`config.mk`:
```
export PLATFORM = ihp-sg13g2
export DESIGN_NAME = booth_mult_arbiter
export DESIGN_NICKNAME = d
export VERILOG_FILES = /design/src/rtl/booth_mult_arbiter.sv
export SDC_FILE = /design/constraint.sdc
export NUM_CORES = 1
export LEC_CHECK = 0
export BUFFER_PORTS_ARGS = -buffer_cell sg13g2_buf_2
export CAP_MARGIN = 5
export CORE_UTILIZATION = 50
export DETAILED_ROUTE_END_ITERATION = 8
export PLACE_DENSITY_LB_ADDON = 0.15
export SETUP_SLACK_MARGIN = 0.02
export SLEW_MARGIN = 25
export SYNTH_ARGS = -nofsm -noshare
export SYNTH_HDL_FRONTEND = slang
export SYNTH_SLANG_ARGS = --single-unit
```
`constraint.sdc`:
```
create_clock -name clk -period 1.8 [get_ports clk]
set_input_delay 0.27 -clock clk [delete_from_list [all_inputs] [get_ports clk]]
set_output_delay 0.27 -clock clk [all_outputs]
set_load 0.02 [all_outputs]
```
`src/rtl/booth_mult_arbiter.sv`:
```
// Round-robin front end that shares one Booth radix-2 multiplier between two requesters.
// Captures the winner's operands, starts the multiplier, guards it with a watchdog and returns the product.
module booth_mult_arbiter #(
    parameter int WIDTH   = 8,
    parameter int TIMEOUT = 24
) (
    input  logic                 clk,
    input  logic                 rst,
    input  logic                 req0,
    input  logic                 req1,
    input  logic [WIDTH-1:0]     a0,
    input  logic [WIDTH-1:0]     b0,
    input  logic [WIDTH-1:0]     a1,
    input  logic [WIDTH-1:0]     b1,
    output logic                 gnt0,
    output logic                 gnt1,
    output logic                 done0,
    output logic                 done1,
    output logic                 err0,
    output logic                 err1,
    output logic [2*WIDTH-1:0]   prod,
    output logic                 busy,
    output logic                 mul_start,
    output logic [WIDTH-1:0]     mul_m,
    output logic [WIDTH-1:0]     mul_q,
    input  logic                 mul_done,
    input  logic [2*WIDTH-1:0]   mul_prod
);
    // state  | meaning
    // S_IDLE | no operation; arbitrate and capture operands
    // S_ISSUE| one-cycle multiplier start, watchdog cleared
    // S_WAIT | waiting for mul_done, watchdog running
    // S_RESP | done pulse to the winner, product valid

    localparam int CW = $clog2(TIMEOUT + 1);

    typedef enum logic [1:0] {S_IDLE, S_ISSUE, S_WAIT, S_RESP} state_t;

    state_t              r_state, w_state_nxt;
    logic                r_last;
    logic                r_win;
    logic                w_win_sel;
    logic [1:0]          w_sel_oh;
    logic [1:0]          w_win_oh;
    logic [CW-1:0]       r_wdog, w_wdog_nxt, w_wdog_inc;
    logic [1:0]          r_gnt, w_gnt_nxt;
    logic [1:0]          r_done, w_done_nxt;
    logic [1:0]          r_err, w_err_nxt;
    logic                r_start, w_start_nxt;
    logic                r_busy;
    logic                w_latch_ops;
    logic                w_latch_prod;
    logic [2*WIDTH-1:0]  r_prod;
    logic [WIDTH-1:0]    r_m, r_q;

    // On a tie the requester that was not served last wins; a lone request always wins.
    always_comb begin
        if (req0 && req1) begin
            w_win_sel = ~r_last;
        end else begin
            w_win_sel = req1;
        end
    end

    assign w_sel_oh   = w_win_sel ? 2'b10 : 2'b01;
    assign w_win_oh   = r_win ? 2'b10 : 2'b01;
    assign w_wdog_inc = (r_wdog == CW'(TIMEOUT)) ? r_wdog : r_wdog + 1'b1;

    always_comb begin
        w_state_nxt  = r_state;
        w_wdog_nxt   = r_wdog;
        w_gnt_nxt    = r_gnt;
        w_done_nxt   = 2'b00;
        w_err_nxt    = 2'b00;
        w_start_nxt  = 1'b0;
        w_latch_ops  = 1'b0;
        w_latch_prod = 1'b0;
        case (r_state)
            S_IDLE: begin
                if (req0 || req1) begin
                    w_state_nxt = S_ISSUE;
                    w_latch_ops = 1'b1;
                    w_start_nxt = 1'b1;
                    w_gnt_nxt   = w_sel_oh;
                end
            end
            S_ISSUE: begin
                w_state_nxt = S_WAIT;
                w_wdog_nxt  = '0;
            end
            S_WAIT: begin
                w_wdog_nxt = w_wdog_inc;
                // Completion takes priority over a watchdog expiry in the same cycle.
                if (mul_done) begin
                    w_state_nxt  = S_RESP;
                    w_latch_prod = 1'b1;
                    w_done_nxt   = w_win_oh;
                end else if (w_wdog_inc == CW'(TIMEOUT)) begin
                    w_state_nxt = S_IDLE;
                    w_err_nxt   = w_win_oh;
                    w_gnt_nxt   = 2'b00;
                end
            end
            S_RESP: begin
                w_state_nxt = S_IDLE;
                w_gnt_nxt   = 2'b00;
            end
            default: begin
                w_state_nxt = S_IDLE;
                w_gnt_nxt   = 2'b00;
            end
        endcase
    end

    always_ff @(posedge clk) begin
        if (rst) begin
            r_state <= S_IDLE;
            r_last  <= 1'b1;
            r_win   <= 1'b0;
            r_wdog  <= '0;
            r_gnt   <= 2'b00;
            r_done  <= 2'b00;
            r_err   <= 2'b00;
            r_start <= 1'b0;
            r_busy  <= 1'b0;
            r_prod  <= '0;
            r_m     <= '0;
            r_q     <= '0;
        end else begin
            r_state <= w_state_nxt;
            r_wdog  <= w_wdog_nxt;
            r_gnt   <= w_gnt_nxt;
            r_done  <= w_done_nxt;
            r_err   <= w_err_nxt;
            r_start <= w_start_nxt;
            r_busy  <= (w_state_nxt != S_IDLE);
            if (w_latch_ops) begin
                r_win  <= w_win_sel;
                r_last <= w_win_sel;
                r_m    <= w_win_sel ? a1 : a0;
                r_q    <= w_win_sel ? b1 : b0;
            end
            if (w_latch_prod) begin
                r_prod <= mul_prod;
            end
        end
    end

    assign gnt0      = r_gnt[0];
    assign gnt1      = r_gnt[1];
    assign done0     = r_done[0];
    assign done1     = r_done[1];
    assign err0      = r_err[0];
    assign err1      = r_err[1];
    assign prod      = r_prod;
    assign busy      = r_busy;
    assign mul_start = r_start;
    assign mul_m     = r_m;
    assign mul_q     = r_q;

endmodule

```
==> results of run 1 <==
-- placed cells by master, fill, tap and decap left out, types with 3 or more instances in the layout --
cell      netlist  routed
a21oi_1        39      39
buf_2           1      92
nor3_2         10      10
and2_1          4       4
nor2_1         13      13
inv_1          25      32
nand2b_1        3       3
a22oi_1         3       3
buf_1          13      30
nand2_1        40      40
nor2b_1         5       5
and3_1         16      16
nor3_1         27      27
nand3_1         9       9
o21ai_1         9       9
nor2_2         12      12
buf_4           3       9
dfrbpq_1       49      49
tiehi           1      49
-- state kept, by name (all words and copies together) (netlist names) --
register   flops
r_state        2
r_last         1
busy           1
mul_q          8
r_gnt          2
prod          16
r_done         2
r_err          2
r_wdog         5
r_win          1
mul_start      1
mul_m          8
-- cell families (layout without fill, tap and decap cells) --
| group | count (synthesis) | count (layout) |
|---|---|---|
| AND/OR/NAND/NOR | 150 | 150 |
| AO/OA/AOI/OAI | 54 | 54 |
| flip-flops | 49 | 49 |
| buffers and inverters | 47 | 164 |
| other | 1 | 49 |
| XOR/XNOR | 1 | 1 |
-- metrics by stage --
| step | hold WS (ps) | cell area [sq um] | worst slack, ps | utilization [%] |
|---|---|---|---|---|
| after floorplan | 261 | 5120 | 871 | - |
| after global placement | 286 | 5930 | 612 | 64.7 |
| after detailed placement | 286 | 5930 | 549 | 64.7 |
| after CTS | 194 | 6100 | 640 | 66.5 |
| after global routing | 182 | 6100 | 518 | 66.5 |
| final | 208 | 6100 | 654 | 66.5 |
-- worst max-delay path by stage --
stage	startpoint	slack (ps)	end
floorplan	req1	870	mul_m[0]
global placement	req0	610	mul_m[5]
detailed placement	req0	550	mul_m[6]
CTS	r_state[1]	640	mul_q[0]
global route	r_state[1]	520	busy
finish	r_state[1]	650	mul_q[4]
-- area by class of cell --
type	instances	share of cell area (%)
multi-input cells	205	32.4
tie cells	49	5.83
repair buffers	122	17.3
clock buffers	9	2.14
clock inverters	7	0.625
inverters	26	2.35
flip-flops and latches	49	39.4
-- worst min-delay path, stage by stage --
cell and delay, ps:
buf_2 60, nand2_1 30, a21oi_1 40
-- synthesized netlist by cell type (all sizes together) --
cell / count / share of area, %
dfrbpq: 49 / 50
nand2: 41 / 6.3
a21oi: 39 / 7.4
nor3: 37 / 8.6
inv: 26 / 3.0
nor2: 25 / 4.7
buf: 21 / 5.1
and3: 17 / 4.5
nand3: 9 / 1.7
o21ai: 9 / 1.7
nor2b: 7 / 1.5
and2: 4 / 0.76
a22oi: 3 / 0.68
nand2b: 3 / 0.57
a21o: 2 / 0.53
and4: 2 / 0.61
a221oi: 1 / 0.30
nand3b: 1 / 0.27
nand4: 1 / 0.23
nor4: 1 / 0.23
or2: 1 / 0.19
or4: 1 / 0.30
tiehi: 1 / 0.15
xnor2: 1 / 0.30
-- power breakdown --
group | switching, mW | total, mW | internal [mW]
logic | 0.297 | 0.498 | 0.201
clock network | 0.244 | 0.441 | 0.196
registers | 0.0441 | 1.66 | 1.61
total | 0.586 | 2.60 | 2.01
-- per-layer routing --
layer   up-vias  wire length (microns)
Metal1     1324                      -
Metal2      991                   5110
Metal3       40                   4160
Metal4        2                    175
Metal5        -                     18
==> flow_summary.yaml, run 1 <==
setup_path:
  crit_path_max_incr_delay_ps: 260
  reg2reg_depth: 5
  critical-path-top-delay-family: "simple AND/OR/NAND/NOR gates"
  path_cells: "nor2_2 > nor2b_2 > buf_1 > nor2_1 > nor3_1"
  ff2ff_setup_slack_ps: 650
  start_kind: "flop"
  crit_buf_inv: 1
  critPathSlowestCell: "nor2b_2"
  cp_max_fo: 7
  cp.depth: 5
  arrival_ps: 1240
  cp-end-kind: "flop"
  required_ps: 1890
  rr_endpoint: "mul_q[4]"
  r2r_start: "r_state[1]"
  path_class: "flop to flop"
flow_run:
  drv_cap: 0
layout:
  multi_input_area_sq_um: 1980
  layout-drive-gt1-share_pct: 27.4
  seq_area_sq_um: 2400
  area_delta_synth_final_pct: 27.9
  layout.cells.non_filler: 467
  fill_cells: 495
  layout.nets: 515
  diodes: 0
floorplan:
  io_pins: 93
  coreArea_sq_um: 9160
  die_w_microns: 133
  start_util_pct: 52.0
  die-area_sq_um: 17600
  n_tap_cell: 0
  rows: 25
  die_h_microns: 133
clock_tree:
  path_clk_slew_ps: 50
  htreeDepth: 3
  clock_latency_ps: 230
  clock_path_buffers: 2
  postCtsHoldBufs: 0
  cts-root-buf: "buf_4"
  numCtsBuffers: 9
  cts_sinks: 49
  cts_tree: "built"
  cts_setup_buffers: 0
  post_cts_resized: 0
sta:
  final-setup-viol-count: 0
  max_clock_freq_mhz: 873
  post-route-period-util_pct: 63.7
  fin_crit_ps: 1150
  drv_slew: 0
  worstMarginPinSlew_ps: 237
  rsz0062_at_grt: "no"
  drv_fanout: 0
  setup-tns-final_ps: 0
  relSlewSlack_pct: 90.5
  hold_violations: 0
  clock_skew_ps: 3.98
yosys:
  synth_compound_area_share_pct: 10.7
  synthMuxAreaShare_pct: 0
  synth_comb_area_leader: "simple AND/OR/NAND/NOR gates"
  ys_ff_latch: 49
  yosys_warnings: 1
  synth_seq_area_share_pct: 50.3
  avgSynthCellArea_sq_um: 15.8
  yosysUniqueCellTypes: 33
  yosys.area_share.simple_pct: 30.5
  syn-instance-count: 302
  yosys.area_share.xor_xnor_pct: 0.304
  synthesis.area_sq_um: 4770
drt:
  drt_wl_total_microns: 9460
  wl_per_cell_microns: 20.3
  firstDrtPassIters: 4
  detail-route-antenna-nets: 0
  vias: 2357
  drt_first_iter_violations: 108
  avgViaCountPerCell: 5.05
  drc_errors: 0
min_path:
  worstHoldPathCells: 3
  hold_start: "mul_prod[0]"
  hold_class: "primary input to flop"
  worstHoldEndpoint: "prod[0]"
global_routing:
  grt_util_metal2_pct: 19.7
  grt.metal4_usage_pct: 0
  grt_pass1_wl_microns: 14800
  antenna_found_initial: 0
  grt_use_total_pct: 7.49
  grt_pass1_vias: 2426
  overflow: 0
  grt_max_degree: 9
  gr-usage-metal3_pct: 11.3
  busiest_layer: "Metal2"
power_and_ir_drop:
  cellPowerDensity_nw_per_um2: 426
  total_power_mw: 2.60
  ir_worst_vdd_mv: 7.22
  p_leak_nw: 217
placed_design:
  dpl.hpwl_microns: 7730
  io_buffers: 92
  gp_congestion: 0.525
  dp.cells: 451
run_status:
  status: "finished clean"
Note: power is estimated with default switching activity, not from simulation.
==> run 2: changes to the inputs <==
--- a/config.mk
+++ b/config.mk
@@ -5,9 +5,10 @@
 export SDC_FILE = /design/constraint.sdc
 export NUM_CORES = 1
 export LEC_CHECK = 0
+export ABC_AREA = 1
 export BUFFER_PORTS_ARGS = -buffer_cell sg13g2_buf_2
 export CAP_MARGIN = 5
-export CORE_UTILIZATION = 50
+export CORE_UTILIZATION = 45
 export DETAILED_ROUTE_END_ITERATION = 8
 export PLACE_DENSITY_LB_ADDON = 0.15
 export SETUP_SLACK_MARGIN = 0.02
==> constraint.sdc (replaced) <==
create_clock -name clk -period 0.9 [get_ports clk]
set_input_delay 0.135 -clock clk [delete_from_list [all_inputs] [get_ports clk]]
set_output_delay 0.135 -clock clk [all_outputs]
set_load 0.02 [all_outputs]
==> run 2 against run 1 <==
Net effect:
- die area decreased by 2.5%
- critical path type unchanged
- clock skew up 3.5 ps
- clock power grew 100%
- the flow now finishes with violations (setup timing)
- hold slack got worse by 120 ps
- global-route usage is 0.36 points lower
- first-iteration DRC count shrank 30%
- largest cell class unchanged
- largest power group unchanged
- utilization is 2.3 points higher
- sequential cell count unchanged
- fmax grew 18%
- clock-buffer cell count is the same
- total power grew 98%
==> flow_summary.yaml, run 2 <==
setup_path:
  crit_buf_inv: 3
  rr_endpoint: "r_err[0]"
  arrival_ps: 1080
  crit_path_max_incr_delay_ps: 200
  start_kind: "flop"
  ff2ff_setup_slack_ps: -70
  critPathSlowestCell: "dfrbpq_2"
  cp_common_cell: "buf_1"
  cp_max_fo: 3
  r2r_start: "r_wdog[2]"
  reg2reg_depth: 7
  path_class: "flop to flop"
  critical-path-top-delay-family: "simple AND/OR/NAND/NOR gates"
  required_ps: 1000
  cp-end-kind: "flop"
  path_cells: "buf_2 > xnor2_1 > buf_1 > nor2_2 > buf_1 > nand4_1 > nor2_1"
layout:
  area_delta_synth_final_pct: 49.9
  layout.cells.non_filler: 446
  diodes: 0
  fill_cells: 445
  final_common_cell: "buf_2"
  fin_util_pct: 68.9
  largest_reg_flops: 16
  layout-drive-gt1-share_pct: 36.3
  layout.nets: 494
  layout_common_cells: "100 x buf_2, 49 x tiehi, 45 x inv_1"
floorplan:
  die-area_sq_um: 17200
  rows: 25
  die_w_microns: 131
  start_util_pct: 45.9
  coreArea_sq_um: 9030
  io_pins: 93
  n_tap_cell: 0
  die_h_microns: 131
global_routing:
  antenna_found_initial: 0
  grt_pass1_vias: 2162
  overflow: 0
  grt_pass1_wl_microns: 13600
  grt_use_total_pct: 7.13
  grt_max_degree: 9
sta:
  clock_skew_ps: 7.50
  fin_crit_ps: 974
  fin_ws_ps: -74.2
  drv_fanout: 0
  worstMarginPinSlew_ps: 189
  timing.hold.ws_ps: 88.9
  relSlewSlack_pct: 92.5
  hold_violations: 0
  max_clock_freq_mhz: 1030
  post-route-period-util_pct: 108
  final-setup-viol-count: 8
  rsz0062_at_grt: "yes"
  drv_slew: 0
clock_tree:
  clock_path_buffers: 2
  clock_latency_ps: 230
  htreeDepth: 3
  cts-root-buf: "buf_4"
  cts_sinks: 49
  postCtsHoldBufs: 0
  path_clk_slew_ps: 50
  numCtsBuffers: 9
  cts_tree: "built"
yosys:
  synthesis.area_sq_um: 4150
  yosys_warnings: 1
  ys_ff_latch: 49
  netlist_top_cells_area: "dfrbpq_1 58%, a21oi_1 8.3%, nand2_1 6.1%"
  synth_flop_cell: "dfrbpq_1"
  yosysTopAreaCell: "dfrbpq_1"
  synth.top_cells.by_count: "49 x dfrbpq_1, 38 x a21oi_1, 38 x inv_1"
  synth_top_area_share_pct: 57.9
  avgSynthCellArea_sq_um: 16.7
  synth_seq_area_share_pct: 57.9
  syn-instance-count: 249
  synth_most_common_cell: "dfrbpq_1"
  yosysUniqueCellTypes: 26
power_and_ir_drop:
  cellPowerDensity_nw_per_um2: 828
  combPwrFrac_pct: 19.4
  internal-power_mw: 4.08
  p_clk_share_pct: 17.4
  ir_worst_vdd_mv: 8.94
  total_power_mw: 5.14
  p_leak_nw: 216
  power.switching_mw: 1.07
  swShare_pct: 20.7
  pwr-share-seq_pct: 63.2
placed_design:
  gp_congestion: 0.563
  dp_worst_setup_slack_ps: -53.8
  io_buffers: 92
  dp.cells: 411
  dpl.hpwl_microns: 7030
drt:
  drt_first_iter_violations: 76
  drc_errors: 0
  firstDrtPassIters: 4
  wl_per_cell_microns: 20.4
  vias: 2143
  drt_wl_total_microns: 9110
  avgViaCountPerCell: 4.80
  detail-route-antenna-nets: 0
min_path:
  worstHoldEndpoint: "mul_q[4]"
  hold_class: "primary input to flop"
  hold_start: "b0[4]"
  worstHoldPathCells: 3
flow_run:
  drv_cap: 0
run_status:
  violations: "setup timing"
  status: "finished with violations"
run 2: cell types whose count changed in the layout (fill, tap and decap cells not counted), moves of 6 or more:
cell	previous run	this run
nand2_1	40	34
nor3_1	27	3
a221oi_1	1	16
a21oi_2	0	15
nor2_1	13	6
and3_1	16	1
a21oi_1	39	23
inv_1	32	45
nor3_2	10	1
buf_2	92	100
o21ai_1	9	17
buf_8	0	11
run 2: how the worst max path moves through the flow:
stage,depth (start not counted),from,endpoint,slack [ps]
detailed placement,5,r_state[1],mul_m[4],-50
finish,7,r_wdog[2],r_err[0],-70
CTS,8,r_wdog[0],r_gnt[0],-10
global route,9,r_wdog[2],r_gnt[0],-140
global placement,7,r_wdog[2],r_gnt[0],-5
floorplan,7,r_wdog[0],r_gnt[0],30
run 2: power by group through the flow:
stage / Clock (mW) / Sequential, mW / Combinational (mW)
floorplan: 0 / 3.37 / 0.346
global route: 1.00 / 3.26 / 1.09
finish: 0.893 / 3.25 / 1.00
detailed placement: 0 / 3.29 / 0.813
global placement: 0 / 3.28 / 0.799
CTS: 0.921 / 3.25 / 0.854
run 2: logic make-up after synthesis:
group / after synthesis / share of synthesized area (%)
compound gates: 72 / 17.9
simple gates: 69 / 13.5
buf+inv: 55 / 9.45
flops: 49 / 57.9
xor+xnor: 3 / 1.05
other cells: 1 / 0.175
run 2: cell type report:
| cell class | instances | area [sq um] | share of cell area, % |
|---|---|---|---|
| Sequential cell | 49 | 2410 | 38.8 |
| Timing Repair Buffer | 147 | 1590 | 25.5 |
| Multi-Input combinational cell | 144 | 1460 | 23.5 |
| Tie cell | 49 | 356 | 5.72 |
| Inverter | 41 | 236 | 3.79 |
| Clock buffer | 9 | 131 | 2.10 |
| Clock inverter | 7 | 38.1 | 0.613 |
run 2: timing repair:
action	CTS	global route
gates cloned	0	0
gates resized for setup	13	38
setup buffers	14	6
pin swaps	11	22
endpoints found under the setup margin	25	38
run 2: worst register-to-register path, stage by stage, from the launching register on:
cell and delay [ps]:
dfrbpq_2 200, buf_2 80, xnor2_1 100, buf_1 90, nor2_2 60, buf_1 80
nand4_1 150, nor2_1 80
run 2: stage by stage:
stage / area, sq um / setup TNS (ps)
after global routing: 6220 / -1510
after floorplan: 4490 / 0
after global placement: 5560 / -11.6
after CTS: 5890 / -17.0
final: 6220 / -332
after detailed placement: 5560 / -198
run 2: per-layer routing:
| metal | vias to the layer above | GRT usage (%) | wire (microns) |
|---|---|---|---|
| Metal1 | 1206 | - | - |
| Metal2 | 906 | 20.1 | 5590 |
| Metal3 | 31 | 9.61 | 3360 |
| Metal4 | 0 | 0.248 | 161 |
| Metal5 | - | 0 | 0 |
